<file path="src/rtl/sinc_pkg.sv">
// Shared types and the scale+saturate helper for the sinc3 output stage.
// Build option: SINC_ROUND_EN selects round-half-up scaling instead of truncation.
package sinc_pkg;

    localparam int SINC_IN_W  = 20;
    localparam int SINC_OUT_W = 16;

    typedef logic signed [SINC_IN_W-1:0]  sinc_raw_t;
    typedef logic signed [SINC_OUT_W-1:0] sinc_sample_t;

    // 33-bit working width covers any IN_W up to 32 plus the rounding carry.
    function automatic logic signed [31:0] sat_shift(
        input  logic signed [31:0] din,
        input  int                 shift,
        input  int                 out_w,
        output logic               clipped
    );
        logic signed [32:0] s;
        logic signed [32:0] max_v;
        logic signed [32:0] min_v;
        s = {din[31], din};
`ifdef SINC_ROUND_EN
        if (shift > 0) begin
            s = s + (33'sd1 <<< (shift - 1));
        end else begin
            s = s;
        end
`endif
        s     = s >>> shift;
        max_v = (33'sd1 <<< (out_w - 1)) - 33'sd1;
        min_v = -(33'sd1 <<< (out_w - 1));
        if (s > max_v) begin
            clipped = 1'b1;
            s       = max_v;
        end else if (s < min_v) begin
            clipped = 1'b1;
            s       = min_v;
        end else begin
            clipped = 1'b0;
        end
        return s[31:0];
    endfunction

endpackage

</file>
<file path="src/rtl/sinc_out_fifo_fifo.sv">
// Synchronous first-word-fall-through FIFO with a registered head and separate level count.
// push/pop arrive already qualified by the parent (no push when full unless popping).
module sinc_fifo #(
    parameter int W     = 16,
    parameter int DEPTH = 4
) (
    input  logic                   clk,
    input  logic                   rst_n,
    input  logic [W-1:0]           data,
    input  logic                   push,
    input  logic                   pop,
    output logic [W-1:0]           head,
    output logic                   full,
    output logic                   empty,
    output logic [$clog2(DEPTH):0] level
);

    localparam int AW = $clog2(DEPTH);
    localparam int LW = AW + 1;

    logic [W-1:0]  mem_r [DEPTH];
    logic [AW-1:0] rd_ptr_r;
    logic [AW-1:0] wr_ptr_r;
    logic [AW-1:0] rd_nxt_s;
    logic [LW-1:0] level_r;
    logic [LW-1:0] level_nxt_s;
    logic [W-1:0]  head_r;
    logic [W-1:0]  head_nxt_s;
    logic          valid_r;

    // Next level and next head; when popping the last stored entry the new head can only be the incoming word.
    always_comb begin
        rd_nxt_s    = rd_ptr_r + AW'(1);
        level_nxt_s = level_r;
        head_nxt_s  = head_r;
        case ({push, pop})
            2'b10:   level_nxt_s = level_r + LW'(1);
            2'b01:   level_nxt_s = level_r - LW'(1);
            default: level_nxt_s = level_r;
        endcase
        if (pop) begin
            if (level_r > LW'(1)) begin
                head_nxt_s = mem_r[rd_nxt_s];
            end else if (push) begin
                head_nxt_s = data;
            end else begin
                head_nxt_s = head_r;
            end
        end else if (push && (level_r == LW'(0))) begin
            head_nxt_s = data;
        end else begin
            head_nxt_s = head_r;
        end
    end

    // Storage array; pointers gate its meaning so it needs no reset.
    always_ff @(posedge clk) begin
        if (push) begin
            mem_r[wr_ptr_r] <= data;
        end
    end

    // Pointers, level, registered head and valid.
    always_ff @(posedge clk or negedge rst_n) begin
        if (!rst_n) begin
            rd_ptr_r <= '0;
            wr_ptr_r <= '0;
            level_r  <= '0;
            head_r   <= '0;
            valid_r  <= 1'b0;
        end else begin
            if (push) begin
                wr_ptr_r <= wr_ptr_r + AW'(1);
            end
            if (pop) begin
                rd_ptr_r <= rd_nxt_s;
            end
            level_r <= level_nxt_s;
            head_r  <= head_nxt_s;
            valid_r <= (level_nxt_s != LW'(0));
        end
    end

    assign head  = head_r;
    assign empty = ~valid_r;
    assign full  = (level_r == LW'(DEPTH));
    assign level = level_r;

endmodule

</file>
<file path="src/rtl/sinc_out_fifo.sv">
// sinc3 output stage: scale, saturate, buffer in an FWFT FIFO, sticky SAT/OVF flags.
// Build option: SINC_ROUND_EN enables round-half-up before the shift (see sinc_pkg).
module sinc_out_fifo
    import sinc_pkg::*;
#(
    parameter int IN_W  = SINC_IN_W,
    parameter int OUT_W = SINC_OUT_W,
    parameter int SHIFT = 0,
    parameter int DEPTH = 4
) (
    input  logic                   CLK,
    input  logic                   RST,
    input  logic [IN_W-1:0]        IN_DATA,
    input  logic                   IN_STB,
    output logic [OUT_W-1:0]       OUT_DATA,
    output logic                   OUT_VALID,
    input  logic                   OUT_READY,
    output logic [$clog2(DEPTH):0] LEVEL,
    output logic                   SAT,
    output logic                   OVF,
    input  logic                   CLR
);

    logic signed [31:0] scaled_s;
    logic [OUT_W-1:0]   sample_s;
    logic               clip_s;
    logic               full_s;
    logic               empty_s;
    logic               pop_s;
    logic               push_s;
    logic               drop_s;
    logic               sat_r;
    logic               ovf_r;

    // Scale and saturate the incoming sample.
    always_comb begin
        clip_s   = 1'b0;
        scaled_s = sat_shift(32'(signed'(IN_DATA)), SHIFT, OUT_W, clip_s);
        sample_s = OUT_W'(scaled_s);
    end

    // A same-edge pop frees the slot, so a full FIFO still accepts the push.
    assign pop_s  = ~empty_s & OUT_READY;
    assign push_s = IN_STB & (~full_s | pop_s);
    assign drop_s = IN_STB & full_s & ~pop_s;

    sinc_fifo #(
        .W     (OUT_W),
        .DEPTH (DEPTH)
    ) u_fifo (
        .clk   (CLK),
        .rst_n (RST),
        .data  (sample_s),
        .push  (push_s),
        .pop   (pop_s),
        .head  (OUT_DATA),
        .full  (full_s),
        .empty (empty_s),
        .level (LEVEL)
    );

    // Sticky flags: CLR clears, but a new event on the same edge wins.
    always_ff @(posedge CLK or negedge RST) begin
        if (!RST) begin
            sat_r <= 1'b0;
            ovf_r <= 1'b0;
        end else begin
            sat_r <= (sat_r & ~CLR) | (IN_STB & clip_s);
            ovf_r <= (ovf_r & ~CLR) | drop_s;
        end
    end

    assign OUT_VALID = ~empty_s;
    assign SAT       = sat_r;
    assign OVF       = ovf_r;

endmodule
</file>
<file path="config.mk">
export PLATFORM = ihp-sg13g2
export DESIGN_NAME = sinc_out_fifo
export DESIGN_NICKNAME = d
export VERILOG_FILES = /design/src/rtl/sinc_pkg.sv /design/src/rtl/sinc_out_fifo_fifo.sv /design/src/rtl/sinc_out_fifo.sv
export SDC_FILE = /design/constraint.sdc
export NUM_CORES = 1
export LEC_CHECK = 0
export ABC_AREA = 1
export ABC_CLOCK_PERIOD_IN_PS = 1750
export BUFFER_PORTS_ARGS = -buffer_cell sg13g2_buf_2
export CORE_ASPECT_RATIO = 0.9
export CORE_MARGIN = 20
export CORE_UTILIZATION = 35
export CTS_CLUSTER_DIAMETER = 200
export DETAILED_ROUTE_END_ITERATION = 12
export PLACE_DENSITY = 0.52
export SLEW_MARGIN = 20
export SYNTH_ARGS = -nofsm -noshare
export SYNTH_HDL_FRONTEND = slang
export SYNTH_HIERARCHICAL = 1
export SYNTH_SLANG_ARGS = --single-unit
</file>
<file path="constraint.sdc">
create_clock -name CLK -period 1.75 [get_ports CLK]
set_clock_uncertainty 0.05 [all_clocks]
set_input_delay 0.35 -clock CLK [delete_from_list [all_inputs] [get_ports CLK]]
set_output_delay 0.35 -clock CLK [all_outputs]
set_load 0.005 [all_outputs]
</file>
<file path="ihp-sg13g2_excerpts/config.mk">
# Some lines of ihp-sg13g2/config.mk
# A value set with ?= is a default, which the design's own settings replace.
export DONT_USE_CELLS += \
sg13g2_lgcp_1 \
sg13g2_sighold \
sg13g2_slgcp_1 \
sg13g2_dfrbp_2
export IO_PLACER_V ?= Metal2
export IO_PLACER_H ?= Metal3
export CORE_MARGIN ?= 17.5
export PLACE_DENSITY ?= 0.65
export MIN_ROUTING_LAYER    ?= Metal2
export MAX_ROUTING_LAYER    ?= Metal5
</file>
<file path="ihp-sg13g2_excerpts/tech.lef">
# Some lines of ihp-sg13g2/lef/sg13g2_tech.lef
LAYER Metal1
  TYPE ROUTING ;
  DIRECTION HORIZONTAL ;
  PITCH 0.42 ;
  WIDTH 0.16 ;
END Metal1
LAYER Metal2
  TYPE ROUTING ;
  DIRECTION VERTICAL ;
  PITCH 0.48 ;
  WIDTH 0.20 ;
END Metal2
LAYER Metal3
  TYPE ROUTING ;
  DIRECTION HORIZONTAL ;
  PITCH 0.42 ;
  WIDTH 0.20 ;
END Metal3
LAYER Metal4
  TYPE ROUTING ;
  DIRECTION VERTICAL ;
  PITCH 0.48 ;
  WIDTH 0.20 ;
END Metal4
LAYER Metal5
  TYPE ROUTING ;
  DIRECTION HORIZONTAL ;
  PITCH 0.42 ;
  WIDTH 0.20 ;
END Metal5
# Some lines of ihp-sg13g2/lef/sg13g2_stdcell.lef
SITE CoreSite
  CLASS CORE ;
  SIZE 0.48 BY 3.78 ;
END CoreSite
</file>
<file path="ihp-sg13g2_excerpts/setRC.tcl">
# Some lines of ihp-sg13g2/setRC.tcl
# Resistance in kohm and capacitance in pF, per um of wire. Final timing uses extracted values instead.
set_layer_rc -layer Metal2 -resistance 2.53519E-03 -capacitance 1.69121E-04
set_layer_rc -layer Metal3 -resistance 1.54329E-03 -capacitance 1.82832E-04
set_layer_rc -layer Metal4 -resistance 6.31424E-04 -capacitance 1.66454E-04
set_layer_rc -layer Metal5 -resistance 6.84051E-04 -capacitance 8.57431E-05
set_wire_rc -signal -resistance 2.07259E-03 -capacitance 1.73072E-04
set_wire_rc -clock -resistance 2.48603E-03 -capacitance 1.44812E-04
</file>
<file path="ihp-sg13g2_excerpts/cells.lib">
/* Excerpt of the cell library that the flow read, with its values unchanged. Cells: for some kinds
   of gate, the type with the most instances after synthesis. Some cells of the worst setup path
   after synthesis are included. Delay tables are given for some arcs of that path, cut to the rows
   and columns near its slews and loads. Of an arc's conditions, only those that set its delay on
   the path are kept. Everything else is left out. */
/* ihp-sg13g2/lib/sg13g2_stdcell_typ_1p20V_25C.lib */
library (sg13g2_stdcell_typ_1p20V_25C) {
  delay_model : table_lookup;
  capacitive_load_unit (1,pf);
  leakage_power_unit : "1pW";
  time_unit : "1ns";
  voltage_unit : "1V";
  input_threshold_pct_fall : 50;
  input_threshold_pct_rise : 50;
  nom_temperature : 25;
  nom_voltage : 1.2;
  output_threshold_pct_fall : 50;
  output_threshold_pct_rise : 50;
  slew_lower_threshold_pct_fall : 20;
  slew_lower_threshold_pct_rise : 20;
  slew_upper_threshold_pct_fall : 80;
  slew_upper_threshold_pct_rise : 80;
  operating_conditions (sg13g2_stdcell_typ_1p20V_25C) {
    process : 1;
    temperature : 25;
    voltage : 1.2;
  }
  lu_table_template (TIMING_DELAY_7x7ds1) {
    variable_1 : input_net_transition;
    variable_2 : total_output_net_capacitance;
  }
  cell (sg13g2_buf_8) {
    area : 23.5872;
    pin (X) {
      direction : "output";
      function : "A";
      timing () {
        related_pin : "A";
        timing_sense : positive_unate;
        timing_type : combinational;
        cell_rise (TIMING_DELAY_7x7ds1) {
          index_1 ("0.0186, 0.0966");
          index_2 ("0.001, 0.1872");
          values ( \
            "0.0558704, 0.128711", \
            "0.0936785, 0.167695" \
          );
        }
      }
    }
    pin (A) {
      direction : "input";
      capacitance : 0.00856578;
    }
  }
  cell (sg13g2_dfrbpq_1) {
    area : 48.9888;
    cell_leakage_power : 510.516;
    pin (Q) {
      direction : "output";
      function : "IQ";
    }
    pin (CLK) {
      direction : "input";
      capacitance : 0.00276968;
    }
    pin (D) {
      direction : "input";
      capacitance : 0.00141962;
    }
    pin (RESET_B) {
      direction : "input";
      capacitance : 0.00508666;
    }
    ff (IQ,IQN) {
      clear : "RESET_B'";
      clocked_on : "CLK";
      next_state : "D";
    }
  }
  cell (sg13g2_inv_1) {
    area : 5.4432;
    cell_leakage_power : 63.0032;
    pin (Y) {
      direction : "output";
      function : "!(A)";
    }
    pin (A) {
      direction : "input";
      capacitance : 0.00286745;
    }
  }
  cell (sg13g2_inv_2) {
    area : 7.2576;
    pin (Y) {
      direction : "output";
      function : "!(A)";
      timing () {
        related_pin : "A";
        timing_sense : negative_unate;
        timing_type : combinational;
        cell_fall (TIMING_DELAY_7x7ds1) {
          index_1 ("0.0186, 0.0966");
          index_2 ("0.001, 0.0468, 0.078");
          values ( \
            "0.0173028, 0.0716669, 0.106156", \
            "0.0342181, 0.117249, 0.15504" \
          );
        }
      }
    }
    pin (A) {
      direction : "input";
      capacitance : 0.00567488;
    }
  }
  cell (sg13g2_nand2_1) {
    area : 7.2576;
    cell_leakage_power : 81.2456;
    pin (Y) {
      direction : "output";
      function : "!(A*B)";
    }
    pin (A) {
      direction : "input";
      capacitance : 0.00288593;
    }
    pin (B) {
      direction : "input";
      capacitance : 0.00297812;
    }
  }
  cell (sg13g2_nand2_2) {
    area : 10.8864;
    pin (Y) {
      direction : "output";
      function : "!(A*B)";
      timing () {
        related_pin : "A";
        timing_sense : negative_unate;
        timing_type : combinational;
        cell_fall (TIMING_DELAY_7x7ds1) {
          index_1 ("0.0966, 0.174");
          index_2 ("0.001, 0.0468");
          values ( \
            "0.0486642, 0.169885", \
            "0.0604594, 0.205843" \
          );
        }
      }
    }
    pin (A) {
      direction : "input";
      capacitance : 0.00559162;
    }
    pin (B) {
      direction : "input";
      capacitance : 0.00571313;
    }
  }
  cell (sg13g2_nor2_2) {
    area : 10.8864;
    cell_leakage_power : 165.861;
    pin (Y) {
      direction : "output";
      function : "!(A+B)";
    }
    pin (A) {
      direction : "input";
      capacitance : 0.00580332;
    }
    pin (B) {
      direction : "input";
      capacitance : 0.00560432;
    }
  }
  cell (sg13g2_nor2b_1) {
    area : 9.072;
    pin (Y) {
      direction : "output";
      function : "!(A+!B_N)";
      timing () {
        related_pin : "A";
        timing_sense : negative_unate;
        timing_type : combinational;
        cell_fall (TIMING_DELAY_7x7ds1) {
          index_1 ("0.0966, 0.174, 0.3294");
          index_2 ("0.001, 0.0234");
          values ( \
            "0.0430792, 0.119788", \
            "0.0544813, 0.15415", \
            "0.0687593, 0.205549" \
          );
        }
      }
    }
    pin (A) {
      direction : "input";
      capacitance : 0.00292348;
    }
    pin (B_N) {
      direction : "input";
      capacitance : 0.00226593;
    }
  }
  cell (sg13g2_o21ai_1) {
    area : 9.072;
    cell_leakage_power : 126.64;
    pin (Y) {
      direction : "output";
      function : "!((A1+A2)*B1)";
      timing () {
        related_pin : "B1";
        timing_sense : negative_unate;
        timing_type : combinational;
        when : "(!A1 * A2)";
        cell_fall (TIMING_DELAY_7x7ds1) {
          index_1 ("0.0186, 0.0966");
          index_2 ("0.001, 0.0234");
          values ( \
            "0.0305325, 0.125421", \
            "0.0513187, 0.164905" \
          );
        }
      }
    }
    pin (A1) {
      direction : "input";
      capacitance : 0.00337155;
    }
    pin (A2) {
      direction : "input";
      capacitance : 0.0033406;
    }
    pin (B1) {
      direction : "input";
      capacitance : 0.00320963;
    }
  }
}
</file>
## The excerpt's cells in the synthesized netlist

Cells by type:

| library cell | number | area (um^2) |
|---|---|---|
| nand2_1 | 181 | 1313.6 |
| dfrbpq_1 | 90 | 4409.0 |
| o21ai_1 | 81 | 734.8 |
| inv_1 | 42 | 228.6 |
| nor2_2 | 30 | 326.6 |
| nand2_2 | 22 | 239.5 |
| nor2b_1 | 21 | 190.5 |
| buf_8 | 9 | 212.3 |
| inv_2 | 4 | 29.0 |
| other types (15) | 101 | 999.7 |
| total | 581 | 8683.7 |

## Cell delays on the worst setup path before layout

Ideal clock, no wire load.

- Kind: input -> register
- Input arrival: 0.3500 ns

Arc by arc:

| library cell | pins | transitions | input slew (ns) | fanout | load (pF) | arc delay (ns) | arrival at the output (ns) |
|---|---|---|---|---|---|---|---|
| nor2b_1 | B_N to Y | rise to rise | 0.0000 | 5 | 0.0227 | 0.1908 | 0.5408 |
| nor2b_1 | A to Y | rise to fall | 0.2019 | 2 | 0.0057 | 0.0793 | 0.6201 |
| nor2b_1 | A to Y | fall to rise | 0.0571 | 1 | 0.0087 | 0.0944 | 0.7146 |
| buf_8 | A to X | rise to rise | 0.0954 | 7 | 0.0287 | 0.1041 | 0.8186 |
| inv_2 | A to Y | rise to fall | 0.0311 | 3 | 0.0086 | 0.0297 | 0.8484 |
| nor2_1 | B to Y | fall to rise | 0.0214 | 2 | 0.0114 | 0.0978 | 0.9461 |
| nand2_2 | A to Y | rise to fall | 0.1134 | 5 | 0.0154 | 0.0909 | 1.0370 |
| buf_2 | A to X | fall to fall | 0.0718 | 10 | 0.0284 | 0.1232 | 1.1602 |
| nand2_1 | A to Y | fall to rise | 0.0565 | 1 | 0.0033 | 0.0406 | 1.2008 |
| o21ai_1 | B1 to Y | rise to fall | 0.0315 | 1 | 0.0014 | 0.0358 | 1.2366 |

- Arrival time: 1.2366 ns
- Required time: 1.5771 ns
- Slack: 0.3405 ns

==> impl_metrics.tcl <==
set metrics [dict create \
    die_h_um 189 \
    rsz0062_at_grt "no" \
    setup_viol 0 \
    hold_start "CLR" \
    synth_seq_area_share 0.508 \
    worst_pin_slew_ns 0.253 \
    drive_gt1_frac 0.178 \
    cap_violations 0 \
    hold_viol_final 0 \
    cts_max_path_buffers 2 \
    grt_antenna_before_repair 0 \
    rrSetupSlack_ns 0.30 \
    power_frac_comb 0.263 \
    track_usage 0.0591 \
    violations "max-fanout violations" \
    area_growth_pct 18.6 \
    syn_area_mm2 0.00868 \
    pwr-share-seq 0.508 \
    dp_hpwl_um 12900 \
    syn_avg_cell_area_um2 14.9 \
    irDropWorstVdd_mv 17.7 \
    drtPass1Iterations 4 \
    taps 0 \
    clk_pin_slew_ns 0.03 \
    hold_end "OVF$_DFF_PN0_" \
    cp-start-kind "flop" \
    numCtsBuffers 17 \
    relSlewSlack 0.899 \
    cp.arrival_ns 1.58 \
    post_cts_resized 0 \
    drc 0 \
    port_buffers 46 \
    vias_per_cell 5.25 \
    min_period_ns 1.45 \
    status "finished, violations left" \
    cts_tree "done" \
    yosys_warnings 4 \
    crit_chain "inv_1, nor2b_1, buf_1, inv_2, nor2_2, buf_2, buf_2, nand2_2, nor2_2, nand2_1, nand2_1, nand2_1" \
    insertion_delay_ns 0.30 \
    fmax_mhz 691 \
    layout.nets 756 \
    p_clk_frac 0.229 \
    cp-end-kind "flop" \
    grt_max_degree 17 \
    min_period_over_period 0.827 \
    mostFrequentLayoutCell "nand2_1" \
    cp.required_ns 1.88 \
    grt-ovfl-total 0 \
    h-tree-depth 4 \
    tns_ns 0 \
    reg2reg_depth 12 \
    p_sw_mw 2.42 \
    place.gp.congestion 0.468 \
    worstSetupPathType "flop to flop" \
    slew_violations 0 \
    wl_um 16600 \
    n_antenna_cell 0 \
    drv_fanout 1 \
    cts_hold_buffers 0 \
    worstHoldPathCells 2 \
    reg2reg_from "u_fifo/valid_r$_DFF_PN0_" \
    die-area_mm2 0.0390 \
    path_max_fanout 8 \
    grt_pass1_wl_um 26100 \
    wl_per_cell_um 22.6 \
    coreArea_mm2 0.0238 \
    cts_sinks 90 \
    power_mw 8.88 \
    final_cell_mix "nand2_1 (181), dfrbpq_1 (90), o21ai_1 (81)" \
    critPathSlowestCell "dfrbpq_1" \
    max_stage_delay_ns 0.17 \
    rows 38 \
    swShare 0.272 \
    r2r_end "u_fifo/head[5]$_DFFE_PN0P_" \
    hold_path.class "primary input to flop" \
    crit_top_cell "nand2_1" \
    grt_pass1_vias 4056 \
    ys_types 24 \
    initial_core_util 0.365 \
    synthCells 581 \
    p_leak_nw 896 \
    intPower_mw 6.46 \
    final_antenna_net_count 0 \
    root_buffer "buf_8" \
    die_x_um 206 \
    io_pins 47 \
    ys_ff_latch 90 \
    cts_setup_buffers 0 \
    powerDensity_mw_per_mm2 863 \
    drt-initial-drc-count 146 \
    via_count 3859 \
]
==> worst max-delay path: cells and delay by family (launching register included) <==
family / cells / cell delay, ns
buf+inv: 5 / 0.60
flops: 1 / 0.17
simple gates: 7 / 0.52
==> power by group through the flow <==
| stage | logic [mW] | registers (mW) | clock network, mW |
|---|---|---|---|
| 6_report | 2.34 | 4.51 | 2.03 |
| 5_1_grt | 2.69 | 4.59 | 2.14 |
| 4_1_cts | 2.37 | 4.52 | 2.07 |
| 3_5_place_dp | 2.36 | 4.54 | 0 |
| 3_3_place_gp | 2.34 | 4.53 | 0 |
| 2_1_floorplan | 1.81 | 4.40 | 0 |
==> how the worst max path moves through the flow <==
stage,from,endpoint,slack [ns],cells past startpoint
final,u_fifo/valid_r$_DFF_PN0_,u_fifo/head[5]$_DFFE_PN0P_,0.30,12
after global placement,OUT_READY,u_fifo/head[8]$_DFFE_PN0P_,0.14,12
after CTS,u_fifo/valid_r$_DFF_PN0_,u_fifo/head[8]$_DFFE_PN0P_,0.31,12
after global routing,u_fifo/level[1]$_DFF_PN0_,u_fifo/mem_r[0][11]$_DFFE_PP_,0.12,8
after detailed placement,OUT_READY,u_fifo/head[8]$_DFFE_PN0P_,0.08,12
after floorplan,OUT_READY,u_fifo/mem_r[0][2]$_DFFE_PP_,0.34,10
==> metrics by stage <==
stage / std cells / utilization / hold slack [ns] / cell area (µm²) / setup slack, ns
2_1_floorplan: 644 / - / 0.215 / 9140 / 0.341
3_3_place_gp: 712 / 0.400 / 0.228 / 9510 / 0.139
3_5_place_dp: 712 / 0.400 / 0.229 / 9510 / 0.0758
4_1_cts: 735 / 0.433 / 0.132 / 10300 / 0.311
5_1_grt: 735 / 0.433 / 0.138 / 10300 / 0.117
6_report: 735 / 0.433 / 0.150 / 10300 / 0.303
==> cell type report <==
cell class | count | area (µm²)
repair buffers | 101 | 844
fillers | 1484 | 13500
tie cells | 64 | 464
multi-input cells | 409 | 3520
flip-flops and latches | 90 | 4410
clock buffers | 17 | 749
clock inverters | 6 | 32.7
inverters | 48 | 279
==> sequential cells by signal (all words and copies together) (netlist names) <==
signal	cells
OVF	1
SAT	1
u_fifo/wr_ptr_r	2
u_fifo/level	3
u_fifo/head	16
u_fifo/valid_r	1
u_fifo/mem_r	64
u_fifo/rd_ptr_r	2
==> logic make-up (layout without fill, tap and decap cells) <==
kind of cell / after synthesis / after routing / share of synthesized area
AOI/OAI and AO/OA: 100 / 100 / 0.111
xor gates and xnor gates: 5 / 5 / 0.00836
other: 1 / 64 / 0.000836
buffers and inverters: 81 / 172 / 0.0865
DFF: 90 / 90 / 0.508
and+or+nand+nor: 304 / 304 / 0.286
==> Yosys cell counts, drive strengths merged <==
cell type | count | share of area
o21ai | 81 | 0.085
xnor2 | 3 | 0.0050
xor2 | 2 | 0.0033
nor2 | 57 | 0.060
inv | 48 | 0.032
buf | 33 | 0.054
dfrbpq | 90 | 0.51
nand2 | 203 | 0.18
nor2b | 21 | 0.022
a21o | 15 | 0.022
nor3 | 1 | 0.0010
a22oi | 1 | 0.0012
nand3 | 20 | 0.021
tiehi | 1 | 0.00084
a21oi | 3 | 0.0031
nand2b | 2 | 0.0027
==> per-layer routing <==
| layer | wire length [µm] | vias to the layer above | track usage |
|---|---|---|---|
| Metal3 | 8240 | 24 | 0.106 |
| Metal4 | 96 | 0 | 0 |
| Metal2 | 8310 | 1708 | 0.133 |
| Metal5 | 0 | - | 0 |
| Metal1 | - | 2127 | - |
Power figures use the tool's default switching activity.
